--- src/rtl/mips_ctrl_pkg.sv ---
// Shared definitions for the multicycle MIPS control unit: opcodes, state
// encoding, datapath select codes and the control output bundle.
package mips_ctrl_pkg;

  localparam logic [5:0] OP_RTYPE = 6'b000000;
  localparam logic [5:0] OP_LW    = 6'b100011;
  localparam logic [5:0] OP_SW    = 6'b101011;
  localparam logic [5:0] OP_BEQ   = 6'b000100;
  localparam logic [5:0] OP_BNE   = 6'b000101;
  localparam logic [5:0] OP_ADDI  = 6'b001000;
  localparam logic [5:0] OP_J     = 6'b000010;

  typedef enum logic [3:0] {
    FETCH  = 4'd0,
    DECODE = 4'd1,
    MEMADR = 4'd2,
    MEMRD  = 4'd3,
    MEMWB  = 4'd4,
    MEMWR  = 4'd5,
    EXEC   = 4'd6,
    ALUWB  = 4'd7,
    ADDIEX = 4'd8,
    ADDIWB = 4'd9,
    BRANCH = 4'd10,
    JUMP   = 4'd11
  } ctrl_state_e;

  localparam logic [1:0] ALUOP_RTYPE = 2'b00;
  localparam logic [1:0] ALUOP_SUB   = 2'b01;
  localparam logic [1:0] ALUOP_ADD   = 2'b10;

  localparam logic [1:0] SRCB_REGB    = 2'b00;
  localparam logic [1:0] SRCB_FOUR    = 2'b01;
  localparam logic [1:0] SRCB_IMM     = 2'b10;
  localparam logic [1:0] SRCB_IMM_SH2 = 2'b11;

  localparam logic [1:0] PCSRC_ALU    = 2'b00;
  localparam logic [1:0] PCSRC_ALUOUT = 2'b01;
  localparam logic [1:0] PCSRC_JUMP   = 2'b10;

  typedef struct packed {
    logic       pc_en;
    logic       iord;
    logic       mem_write;
    logic       ir_write;
    logic       reg_dst;
    logic       mem_to_reg;
    logic       reg_write;
    logic       alu_src_a;
    logic [1:0] alu_src_b;
    logic [1:0] alu_op;
    logic [1:0] pc_src;
    logic       instr_done;
    logic       illegal_op;
  } ctrl_out_t;

  function automatic logic is_supported(input logic [5:0] op);
    case (op)
      OP_RTYPE, OP_LW, OP_SW, OP_BEQ, OP_BNE, OP_ADDI, OP_J: is_supported = 1'b1;
      default:                                               is_supported = 1'b0;
    endcase
  endfunction

endpackage

--- src/rtl/ctrl_output_decode.sv ---
// Combinational Moore-style output decode for the multicycle controller;
// only mem_ready, zero and opcode qualify individual strobes.
module ctrl_output_decode
  import mips_ctrl_pkg::*;
(
  input  ctrl_state_e state_i,
  input  logic [5:0]  opcode_i,
  input  logic        zero_i,
  input  logic        mem_ready_i,
  output ctrl_out_t   ctrl_o
);

  always_comb begin
    ctrl_o = '0;
    case (state_i)
      FETCH: begin
        ctrl_o.iord      = 1'b0;
        ctrl_o.alu_src_a = 1'b0;
        ctrl_o.alu_src_b = SRCB_FOUR;
        ctrl_o.alu_op    = ALUOP_ADD;
        ctrl_o.pc_src    = PCSRC_ALU;
        ctrl_o.ir_write  = mem_ready_i;
        ctrl_o.pc_en     = mem_ready_i;
      end
      DECODE: begin
        // Branch target is computed speculatively here into ALUOut.
        ctrl_o.alu_src_a = 1'b0;
        ctrl_o.alu_src_b = SRCB_IMM_SH2;
        ctrl_o.alu_op    = ALUOP_ADD;
        if (!is_supported(opcode_i)) begin
          ctrl_o.illegal_op = 1'b1;
          ctrl_o.instr_done = 1'b1;
        end
      end
      MEMADR, ADDIEX: begin
        ctrl_o.alu_src_a = 1'b1;
        ctrl_o.alu_src_b = SRCB_IMM;
        ctrl_o.alu_op    = ALUOP_ADD;
      end
      MEMRD: begin
        ctrl_o.iord = 1'b1;
      end
      MEMWB: begin
        ctrl_o.reg_dst    = 1'b0;
        ctrl_o.mem_to_reg = 1'b1;
        ctrl_o.reg_write  = 1'b1;
        ctrl_o.instr_done = 1'b1;
      end
      MEMWR: begin
        ctrl_o.iord       = 1'b1;
        ctrl_o.mem_write  = 1'b1;
        ctrl_o.instr_done = mem_ready_i;
      end
      EXEC: begin
        ctrl_o.alu_src_a = 1'b1;
        ctrl_o.alu_src_b = SRCB_REGB;
        ctrl_o.alu_op    = ALUOP_RTYPE;
      end
      ALUWB: begin
        ctrl_o.reg_dst    = 1'b1;
        ctrl_o.mem_to_reg = 1'b0;
        ctrl_o.reg_write  = 1'b1;
        ctrl_o.instr_done = 1'b1;
      end
      ADDIWB: begin
        ctrl_o.reg_dst    = 1'b0;
        ctrl_o.mem_to_reg = 1'b0;
        ctrl_o.reg_write  = 1'b1;
        ctrl_o.instr_done = 1'b1;
      end
      BRANCH: begin
        ctrl_o.alu_src_a  = 1'b1;
        ctrl_o.alu_src_b  = SRCB_REGB;
        ctrl_o.alu_op     = ALUOP_SUB;
        ctrl_o.pc_src     = PCSRC_ALUOUT;
        ctrl_o.pc_en      = (opcode_i == OP_BNE) ? ~zero_i : zero_i;
        ctrl_o.instr_done = 1'b1;
      end
      JUMP: begin
        ctrl_o.pc_src     = PCSRC_JUMP;
        ctrl_o.pc_en      = 1'b1;
        ctrl_o.instr_done = 1'b1;
      end
      default: ctrl_o = '0;
    endcase
  end

endmodule

--- src/rtl/multicycle_controller.sv ---
// Multicycle MIPS main control FSM: state register and next-state logic here,
// output decode in ctrl_output_decode, all outputs held at 0 during reset.
module multicycle_controller
  import mips_ctrl_pkg::*;
(
  input  logic       clk,
  input  logic       reset,
  input  logic [5:0] opcode,
  input  logic       zero,
  input  logic       mem_ready,
  output logic       PCEn,
  output logic       IorD,
  output logic       MemWrite,
  output logic       IRWrite,
  output logic       RegDst,
  output logic       MemtoReg,
  output logic       RegWrite,
  output logic       ALUSrcA,
  output logic [1:0] ALUSrcB,
  output logic [1:0] ALUop,
  output logic [1:0] PCSrc,
  output logic       instr_done,
  output logic       illegal_op
);

  ctrl_state_e state_q, state_d;
  ctrl_out_t   dec_out;
  ctrl_out_t   ctrl;

  always_ff @(posedge clk or posedge reset) begin
    if (reset) state_q <= FETCH;
    else       state_q <= state_d;
  end

  always_comb begin
    state_d = state_q;
    case (state_q)
      FETCH:  if (mem_ready) state_d = DECODE;
      DECODE: begin
        case (opcode)
          OP_LW, OP_SW:   state_d = MEMADR;
          OP_RTYPE:       state_d = EXEC;
          OP_ADDI:        state_d = ADDIEX;
          OP_BEQ, OP_BNE: state_d = BRANCH;
          OP_J:           state_d = JUMP;
          default:        state_d = FETCH;
        endcase
      end
      MEMADR: state_d = (opcode == OP_SW) ? MEMWR : MEMRD;
      MEMRD:  if (mem_ready) state_d = MEMWB;
      MEMWB:  state_d = FETCH;
      MEMWR:  if (mem_ready) state_d = FETCH;
      EXEC:   state_d = ALUWB;
      ALUWB:  state_d = FETCH;
      ADDIEX: state_d = ADDIWB;
      ADDIWB: state_d = FETCH;
      BRANCH: state_d = FETCH;
      JUMP:   state_d = FETCH;
      default: state_d = FETCH;
    endcase
  end

  ctrl_output_decode u_decode (
    .state_i     (state_q),
    .opcode_i    (opcode),
    .zero_i      (zero),
    .mem_ready_i (mem_ready),
    .ctrl_o      (dec_out)
  );

  // Reset gates the decode directly so no strobe can leak while it is held.
  assign ctrl = reset ? '0 : dec_out;

  assign PCEn       = ctrl.pc_en;
  assign IorD       = ctrl.iord;
  assign MemWrite   = ctrl.mem_write;
  assign IRWrite    = ctrl.ir_write;
  assign RegDst     = ctrl.reg_dst;
  assign MemtoReg   = ctrl.mem_to_reg;
  assign RegWrite   = ctrl.reg_write;
  assign ALUSrcA    = ctrl.alu_src_a;
  assign ALUSrcB    = ctrl.alu_src_b;
  assign ALUop      = ctrl.alu_op;
  assign PCSrc      = ctrl.pc_src;
  assign instr_done = ctrl.instr_done;
  assign illegal_op = ctrl.illegal_op;

endmodule

--- config.mk ---
export PLATFORM = ihp-sg13g2
export DESIGN_NAME = multicycle_controller
export DESIGN_NICKNAME = d
export VERILOG_FILES = /design/src/rtl/mips_ctrl_pkg.sv /design/src/rtl/ctrl_output_decode.sv /design/src/rtl/multicycle_controller.sv
export SDC_FILE = /design/constraint.sdc
export NUM_CORES = 1
export LEC_CHECK = 0
export ABC_AREA = 1
export BUFFER_PORTS_ARGS = -buffer_cell sg13g2_buf_2
export CAP_MARGIN = 20
export CORE_AREA = 20 20 83 86
export DETAILED_ROUTE_END_ITERATION = 7
export DIE_AREA = 0 0 103 106
export GPL_TIMING_DRIVEN = 0
export PLACE_DENSITY = 0.56
export SLEW_MARGIN = 20
export SYNTH_ARGS = -nofsm -noshare
export SYNTH_HDL_FRONTEND = slang
export SYNTH_HIERARCHICAL = 1
export SYNTH_SLANG_ARGS = --single-unit
--- constraint.sdc ---
create_clock -name clk -period 2.15 [get_ports clk]
set_clock_uncertainty 0.1 [all_clocks]
set_input_delay 0 -clock clk [delete_from_list [all_inputs] [get_ports clk]]
set_output_delay 0 -clock clk [all_outputs]
set_load 0.02 [all_outputs]
==> metrics, run 1 <==
post-layout min period=1.27 ns; #FFs+latches synth=4; num rows=16; R2R Setup Slk=0.96 ns; crit-path max FO=8; Lkg Pwr=about 0.13 uW; CP max stage delay=0.24 ns; Synthesis Warnings=4; H-tree depth=1; Finished Layout Cells=177; Mapped Cells=147; DP Wirelength=2.62 mm; share of layout cells above drive strength 1=0.277; initial antenna violation count=0; kind of critical path=flop to primary output; Final Net Count=189; DR iter-0 viols=48; CP top delay family=simple AND/OR/NAND/NOR gates; outcome=finished clean; biggest regs=state_q: 4 flops; die area=0.0109 sq mm; DRC=0; post-CTS sizing=0; DR pass1 iterations=4; Metal3 WL=1.22 mm; Final period util=0.592; Worst Hold Path Cells=4; Syn-to-layout area delta=19.4%; first-pass GRT wire length=4.99 mm; crit path max-delay cell type=dfrbpq_1; Root Buffer=buf_2; number of buffers created by CTS=3; Worst setup EP type=primary output; Core Util, Final=0.435; synth unique cells=20; top-level I/O count=26; Die Y=106 um; final wirelength=3.00 mm; Worst slew margin=0.921; hold path endpoint=state_q[1]$_DFFE_PP0P_; Reg area=196 sq um; post-synthesis average cell area=9.36 sq um; # fillers=277; setup bufs post-CTS=0; Worst Tran Pin Value=about 0.2 ns; Critical Path AT=about 1.2 ns; Hold WC Path Type=input pin to flop; required time of the critical path=just over 2 ns; footprint of the multi-input gates=980 sq um; vias=about 900; HP Start=opcode[3]; total track usage=0.0396; hold_buf cts=0; fmax=785 MHz; Initial Util=0.364; Critical R2R Launch=state_q[0]$_DFFE_PP0P_; Clock Sinks=4; placed insts=about 170; Reg-to-Reg End=state_q[0]$_DFFE_PP0P_; Bufs and invs on worst path=2; pwr dens=398 mW/mm^2; Reg2Reg Depth=7; Max Slew Vio Count=0; number of global-route vias before repair=898; Final TNS setup=0 ns; GP Congestion=0.505; syn nets=157; DR WL Metal4=around 50 um; PortBufs=24; CTS tree=done; Clock Path Buffers=2; synthesized area=between 0.001 and 0.0015 sq mm; vias per std cell=5.03; sequential share of the synthesized area=0.142; mean routed wirelength per cell=around 17 um; peak supply drop=0.00291 V; Clock Pin Slew Worst Setup and Hold Paths=0.03 ns; post-route ant nets=0; global route total overflow=0; worst path cell trace=buf_1 > nor2_1 > nand2_1 > nand3_1 > nor2_1 > nand2_1 > nor2b_1 > buf_2; hold slack=0.0740 ns; wl on Metal2=1.73 mm; largest net degree at the start of global routing=9; Startpoint Class=flop; die width=103 um; Final Hold Violating Endpoints=0; Finish-stage setup viols=0; core region area=between 0.003 and 0.004 sq mm; Top reg by flops=state_q; max FFs per register=4; Max-Cap Viols=0; max-fanout violation count=0; worst skew pair latency=0.13 ns; RSZ-0062 raised after global routing=false; Tapcells=0; n_diodes=0
[cell usage in the layout (no fill, tap or decap)]
cell,instances
a21oi_2,2
nor2_1,17
nand4_1,3
a22oi_1,1
inv_1,24
buf_1,6
buf_2,27
inv_2,5
nand2_2,3
nand3_1,10
nand2b_1,7
nand2_1,29
nor3_2,2
a21oi_1,4
inv_4,1
nor4_2,1
nor2b_1,17
nor3_1,3
nor2_2,8
dfrbpq_1,4
o21ai_1,3
[metrics by stage]
stage          power (uW)  worst slack [ns]  area [sq um]
2_1_floorplan         496              1.18          1380
4_1_cts               660             0.855          1640
3_3_place_gp          606              1.04          1590
5_1_grt               713             0.749          1640
3_5_place_dp          616             0.966          1610
6_report              653             0.877          1640
[report_power, final]
| part | switching [uW] | internal [uW] |
|---|---|---|
| Sequential | 30.2 | 141 |
| Clock | 15.0 | 27.1 |
| Combinational | 252 | 188 |
[how the worst max path moves through the flow]
| stage | from | to | slack (ns) | cells after the start |
|---|---|---|---|---|
| floorplan | state_q[0]$_DFFE_PP0P_ | state_q[0]$_DFFE_PP0P_ | 1.18 | 6 |
| global placement | state_q[0]$_DFFE_PP0P_ | state_q[2]$_DFFE_PP0P_ | 1.04 | 6 |
| detailed placement | state_q[0]$_DFFE_PP0P_ | state_q[0]$_DFFE_PP0P_ | 0.97 | 7 |
| CTS | state_q[0]$_DFFE_PP0P_ | instr_done | 0.86 | 8 |
| global route | state_q[0]$_DFFE_PP0P_ | instr_done | 0.75 | 8 |
| finish | state_q[0]$_DFFE_PP0P_ | instr_done | 0.88 | 8 |
[worst register-to-register path: cells and delay by family (launching register included)]
family | cells | stage delay (ns)
buf+inv | 3 | 0.35
compound gates | 2 | 0.10
simple gates | 2 | 0.28
flops | 1 | 0.24
[kinds of logic after synthesis]
logic type	Yosys count	synth area share
AOI/OAI and AO/OA	10	0.0752
buffers and inverters	33	0.145
DFF	4	0.142
and+or+nand+nor	100	0.637
[Yosys cell counts, drive strengths merged]
library cell,n,area share
nor2,25,0.15
a22oi,1,0.0079
o21ai,3,0.020
inv,30,0.13
nand2b,7,0.046
dfrbpq,4,0.14
buf,3,0.016
nor2b,17,0.11
nor4,1,0.016
nand3,10,0.066
nor3,5,0.044
nand4,3,0.024
nand2,32,0.18
a21oi,6,0.047
[layout make-up]
cell class                      instances  share of cell area
Timing Repair Buffer                   27               0.146
Sequential cell                         4               0.119
Multi-Input combinational cell        110               0.597
Inverter                               30               0.108
Clock buffer                            3              0.0166
Buffer                                  3              0.0133
[layer usage]
metal | up-vias | part of all wire | track usage
Metal3 | 12 | 0.41 | 0.0569
Metal5 | - | 0 | 0
Metal4 | 0 | 0.017 | 0
Metal1 | 509 | - | -
Metal2 | 369 | 0.58 | 0.109
(Power assumes the default switching activity.)
==> run 2, diff against run 1 <==
==> constraint.sdc (replaced) <==
create_clock -name clk -period 1.3 [get_ports clk]
set_clock_uncertainty 0.1 [all_clocks]
set_input_delay 0 -clock clk [delete_from_list [all_inputs] [get_ports clk]]
set_output_delay 0 -clock clk [all_outputs]
set_load 0.02 [all_outputs]
==> run 2 against run 1 <==
  * Worst hold slack about the same
  * Critical path depth unchanged
  * First-iteration DRC count grew 13%
  * Worst setup slack worse by 0.76 ns
  * Global-route usage stayed put
  * Routed wire length is 0.37% higher
  * Combinational power grew 69%
  * Core utilization grew 0.34 points
  * Clock power is 65% higher
  * Final cell count is the same
  * Total power is 69% higher
  * Critical path type unchanged
  * Largest power group unchanged
==> metrics, run 2 (same netlist as run 1, synthesis figures left out) <==
pwr dens=665 mW/mm^2 (was 398 mW/mm^2); outcome=finished clean (unchanged); DRC=0 (unchanged); Worst Tran Pin Value=0.193 ns (was 0.199 ns); DP Wirelength=2.62 mm (unchanged); critical path depth=8 (unchanged); mean routed wirelength per cell=17.0 um (was 16.9 um); Final TNS setup=0 ns (unchanged); Die Y=106 um (unchanged); crit-path max FO=8 (unchanged); DR iter-0 viols=54 (was 48); Tapcells=0 (unchanged); Max Slew Vio Count=0 (unchanged); Placement Cell Area=0.00161 sq mm (unchanged); required time of the critical path=1.20 ns (was 2.05 ns); initial antenna violation count=0 (unchanged); RSZ-0062 raised after global routing=false (unchanged); total track usage=0.0396 (unchanged); Metal3 Usage GRT=0.0569 (unchanged); Reg-to-Reg End=state_q[0]$_DFFE_PP0P_ (unchanged); Top reg by flops=state_q (unchanged); Finish-stage setup viols=0 (unchanged); commonest non-fill, non-tap cell in the layout=nand2_1 (unchanged); share of layout cells above drive strength 1=0.299 (was 0.277); GP Congestion=0.505 (unchanged); CP max stage delay=0.24 ns (about the same); hold slack=0.0741 ns (was 0.0740 ns); Worst setup EP type=primary output (unchanged); top-level I/O count=26 (unchanged); number of buffers created by CTS=3 (unchanged); post-layout min period=roughly 1.2 ns; Critical R2R Launch=state_q[0]$_DFFE_PP0P_ (unchanged); Critical Path AT=1.08 ns (was 1.17 ns); vias per std cell=5.08 (was 5.03); Crit. Startpoint=state_q[0]$_DFFE_PP0P_ (unchanged); final wirelength=3.01 mm (was 3.00 mm); Initial Util=0.364 (unchanged); num rows=16 (unchanged); largest net degree at the start of global routing=9 (unchanged); kind of critical path=flop to primary output (unchanged); Final Net Count=189 (unchanged); Worst Setup EP=instr_done (unchanged); fmax=between 800 and 900 MHz; first-pass GRT wire length=4.99 mm (unchanged); Clock Pin Slew Worst Setup and Hold Paths=0.03 ns (about the same); Root Buffer=buf_2 (unchanged); GRT Metal2 Usage=0.109 (unchanged); Syn-to-layout area delta=20.3% (was 19.4%); hold_buf cts=0 (unchanged); CTS tree=done (unchanged); # fillers=279 (was 277); Final period util=0.911; CP top delay family=simple AND/OR/NAND/NOR gates (unchanged); Max-Cap Viols=0 (unchanged); die area=0.0109 sq mm (unchanged); vias=900 (was 890); Final Worst Setup Slack=0.115 ns (was 0.877 ns); Clock Sinks=4 (unchanged); DR pass1 iterations=4 (unchanged); HP Start=opcode[3] (unchanged); post-route ant nets=0 (unchanged); Startpoint Class=flop (unchanged); n_diodes=0 (unchanged); Most Crowded Layer GR=Metal2 (unchanged); max-fanout violation count=0 (unchanged); Reg2Reg Depth=7 (unchanged); peak supply drop=0.00481 V (was 0.00291 V); Hold WC Path Type=input pin to flop (unchanged); Clock Path Buffers=2 (unchanged); Final Instance Area=0.00165 sq mm (was 0.00164 sq mm); R2R Setup Slk=0.21 ns (was 0.96 ns); core region area=0.00377 sq mm (unchanged); number of global-route vias before repair=898 (unchanged); Final Hold Violating Endpoints=0 (unchanged); Post-Place Setup Slack=0.116 ns (was 0.966 ns); crit path max-delay cell type=dfrbpq_1 (unchanged); Metal4 Track Usage GR=0 (unchanged); die width=103 um (unchanged); biggest regs=state_q: 4 flops (unchanged); most frequent cells in the layout=nand2_1, buf_2, inv_1 (unchanged); Worst slew margin=0.923 (was 0.921); Bufs and invs on worst path=2 (unchanged); worst path cell trace=buf_4 > nor2_1 > nand2_1 > nand3_1 > nor2_1 > nand2_1 > nor2b_1 > buf_2 (was buf_1 > nor2_1 > nand2_1 > nand3_1 > nor2_1 > nand2_1 > nor2b_1 > buf_2); H-tree depth=1 (unchanged); max FFs per register=4 (unchanged); global route total overflow=0 (unchanged); PortBufs=24 (unchanged); Lkg Pwr=0.133 uW (was 0.134 uW); Core Util, Final=0.438 (was 0.435); worst skew pair latency=0.13 ns (about the same)
## run 2: cell types whose count changed in the layout (fill, tap and decap cells not counted)
cell / delta
buf_1: -2
buf_2: +1
buf_4: +1
dfrbpq_1: -2
dfrbpq_2: +2
## run 2: power breakdown
part	switching, uW	internal, uW	total, uW
combinational	420	324	744
clock	24.7	44.8	69.7
sequential	50.6	237	287
total	496	605	1100
## run 2: how the worst min path moves through the flow
stage,end,cells past startpoint
after floorplan,state_q[1]$_DFFE_PP0P_,3
after CTS,state_q[1]$_DFFE_PP0P_,4
final,state_q[1]$_DFFE_PP0P_,4
after global placement,PCSrc[1],3
after detailed placement,PCSrc[0],3
after global routing,state_q[1]$_DFFE_PP0P_,4
## run 2: timing repair
action,CTS,global route
resized for setup,0,5
setup buffers,0,0
setup endpoints to repair,0,2
## run 2: stage by stage
| step | instances | power [uW] |
|---|---|---|
| 2_1_floorplan | 147 | 820 |
| 3_3_place_gp | 171 | 1000 |
| 6_report | 177 | 1100 |
| 5_1_grt | 177 | 1200 |
| 3_5_place_dp | 174 | 1020 |
| 4_1_cts | 177 | 1090 |
## run 2: cell type report
class,instances,area (sq um),share of cell area
inverter,30,178,0.107
multi-input combinational,110,980,0.592
buffer,3,21.8,0.0132
clock buffer,3,27.2,0.0164
timing repair buffer,27,249,0.150
sequential,4,200,0.121
## run 2: layer usage
layer / share of wire / wire [um] / up-vias
Metal2: 0.58 / 1740 / 377
Metal5: 0 / 0 / -
Metal1: - / - / 511
Metal4: 0.015 / 45 / 0
Metal3: 0.41 / 1230 / 12
## run 2: worst reg2reg max path, stage delays in order (launching register included)
cell and delay, ns:
dfrbpq_1 0.24, buf_4 0.16, inv_2 0.07, a21oi_2 0.07, nand3_1 0.15, nand2b_1 0.12
inv_1 0.04, a21oi_2 0.03
==> run 3, diff against run 2 <==
--- a/config.mk
+++ b/config.mk
@@ -8,11 +8,13 @@
 export ABC_AREA = 1
 export BUFFER_PORTS_ARGS = -buffer_cell sg13g2_buf_2
 export CAP_MARGIN = 20
+export CELL_PAD_IN_SITES_DETAIL_PLACEMENT = 1
+export CELL_PAD_IN_SITES_GLOBAL_PLACEMENT = 1
 export CORE_AREA = 20 20 83 86
 export DETAILED_ROUTE_END_ITERATION = 7
 export DIE_AREA = 0 0 103 106
 export GPL_TIMING_DRIVEN = 0
-export PLACE_DENSITY = 0.56
+export PLACE_DENSITY = 0.77
 export SLEW_MARGIN = 20
 export SYNTH_ARGS = -nofsm -noshare
 export SYNTH_HDL_FRONTEND = slang
==> run 3 against run 2 <==
  * Cell area up 0.33%
  * First-iteration DRC count down 37%
  * Clock power up 4.3%
  * Global-route usage up 0.60 points
  * Register-to-register slack worse by 0.02 ns
  * Final cell count unchanged
  * Routed wire length up 12%
  * Worst setup slack worse by 0.0084 ns
  * Combinational power up 5.2%
  * Worst hold slack better by 0.0021 ns
==> metrics, run 3 (same netlist as run 1, synthesis figures left out) <==
Core Util, Final=0.440 (was 0.438); Final Net Count=189 (unchanged); num rows=16 (unchanged); Post-Place Setup Slack=0.0753 ns (was 0.116 ns); commonest non-fill, non-tap cell in the layout=nand2_1 (unchanged); Clock Pin Slew Worst Setup and Hold Paths=0.03 ns (about the same); Clock Path Buffers=2 (unchanged); Lkg Pwr=0.115 uW (was 0.133 uW); Top reg by flops=state_q (unchanged); Placement Cell Area=0.00161 sq mm (unchanged); clock power share=0.064 (was 0.063); Reg power frac=0.249 (was 0.261); worst skew pair latency=0.13 ns (about the same); Max Slew Vio Count=0 (unchanged); Die Y=106 um (unchanged); share of layout cells above drive strength 1=0.288 (was 0.299); peak supply drop=0.00341 V (was 0.00481 V); vias=940 (was 900); mean routed wirelength per cell=19.1 um (was 17.0 um); DP Wirelength=2.90 mm (was 2.62 mm); Tot Pwr=1140 uW (was 1100 uW); die area=0.0109 sq mm (unchanged); vias per std cell=5.31 (was 5.08); Startpoint Class=flop (unchanged); CTS tree=done (unchanged); top-level I/O count=26 (unchanged); biggest regs=state_q: 4 flops (unchanged); number of buffers created by CTS=3 (unchanged); hold slack=0.0762 ns (was 0.0741 ns); Combinational Power Share=0.688 (was 0.676); PortBufs=24 (unchanged); final wirelength=3.37 mm (was 3.01 mm); Final Hold Violating Endpoints=0 (unchanged); core region area=0.00377 sq mm (unchanged); die width=103 um (unchanged); Max-Cap Viols=0 (unchanged); H-tree depth=1 (unchanged); footprint of the multi-input gates=980 sq um (unchanged); Critical Path AT=1.09 ns (was 1.08 ns); Root Buffer=buf_2 (unchanged); global route total overflow=0 (unchanged); sw power=522 uW (was 496 uW); initial antenna violation count=0 (unchanged); R2R Setup Slk=0.19 ns (was 0.21 ns); Worst Tran Pin Value=0.193 ns (about the same); Final Instance Area=0.00166 sq mm (was 0.00165 sq mm); GP Congestion=0.526 (was 0.505); Reg area=196 sq um (was 200 sq um); Worst slew margin=0.923 (about the same); post-route ant nets=0 (unchanged); Sw Share=0.459 (was 0.450); Worst setup EP type=primary output (unchanged); # fillers=335 (was 279); Clock Sinks=4 (unchanged); Initial Util=0.364 (unchanged); Final period util=0.918 (was 0.911); fmax=838 MHz (was 844 MHz); max-fanout violation count=0 (unchanged); n_diodes=0 (unchanged); Finish-stage setup viols=0 (unchanged); Pint=616 uW (was 605 uW); most frequent cells in the layout=nand2_1, buf_2, inv_1 (unchanged); number of global-route vias before repair=985 (was 898); max FFs per register=4 (unchanged); first-pass GRT wire length=5.67 mm (was 4.99 mm); DRC=0 (unchanged); Tapcells=0 (unchanged); largest net degree at the start of global routing=9 (unchanged); outcome=finished clean (unchanged); Final Worst Setup Slack=0.107 ns (was 0.115 ns); pwr dens=686 mW/mm^2 (was 665 mW/mm^2); kind of critical path=flop to primary output (unchanged); DR iter-0 viols=34 (was 54); crit-path max FO=8 (unchanged); required time of the critical path=1.20 ns (about the same); DR pass1 iterations=4 (unchanged); Syn-to-layout area delta=20.7% (was 20.3%); post-layout min period=1.19 ns (was 1.18 ns); Hold WC Path Type=input pin to flop (unchanged); total track usage=0.0456 (was 0.0396)
==> run 3: changes by cell type in the layout (fill, tap and decap cells not counted) <==
cell	before	now
buf_8	0	1
buf_4	1	0
dfrbpq_2	2	0
dfrbpq_1	2	4
==> run 3: power groups by stage <==
stage	registers (uW)	logic, uW	clock network [uW]
finish	283	783	72.7
CTS	280	763	75.1
floorplan	302	518	0
global placement	321	679	0
detailed placement	281	757	0
global route	289	878	81.1
==> run 3: timing repair <==
item,in CTS,in global routing
setup buffers,0,0
gates resized for setup,1,3
pin swaps,0,0
hold buffers,0,0
setup endpoints to repair,1,6
==> run 3: layout make-up <==
| type | instances | area share |
|---|---|---|
| Buffer | 3 | 0.0131 |
| Clock buffer | 3 | 0.0164 |
| Inverter | 30 | 0.107 |
| Multi-Input combinational cell | 110 | 0.590 |
| Sequential cell | 4 | 0.118 |
| Timing Repair Buffer | 27 | 0.155 |
==> run 3: path summary, 6_finish.rpt <==
path	startpoint	endpoint	cells after the start
hold reg to reg	state_q[3]$_DFFE_PP0P_	state_q[3]$_DFFE_PP0P_	2
hold / removal	opcode[3]	state_q[1]$_DFFE_PP0P_	4
setup reg to reg	state_q[1]$_DFFE_PP0P_	state_q[0]$_DFFE_PP0P_	8
max in group asynchronous	reset	state_q[0]$_DFFE_PP0P_	3
setup / recovery	state_q[1]$_DFFE_PP0P_	ALUop[1]	7
min in group asynchronous	reset	state_q[2]$_DFFE_PP0P_	3
==> run 3: layer usage <==
metal / wire (um) / GRT usage / vias to the layer above
Metal5: 0 / 0 / -
Metal4: 99 / 0.00184 / 0
Metal3: 1340 / 0.0596 / 15
Metal2: 1940 / 0.132 / 413
Metal1: - / - / 512
==> run 3: stage by stage <==
stage | setup TNS (ns) | instances
finish | 0 | 177
global route | -0.00726 | 177
CTS | 0 | 177
detailed placement | 0 | 174
global placement | 0 | 171
floorplan | 0 | 147
==> run 3: critical path: stages, from the launching register on <==
cell,delay (ns)
dfrbpq_1,0.21
buf_2,0.16
inv_1,0.07
nor2_1,0.10
a22oi_1,0.12
nand2b_1,0.07
nor2b_1,0.11
buf_2,0.11
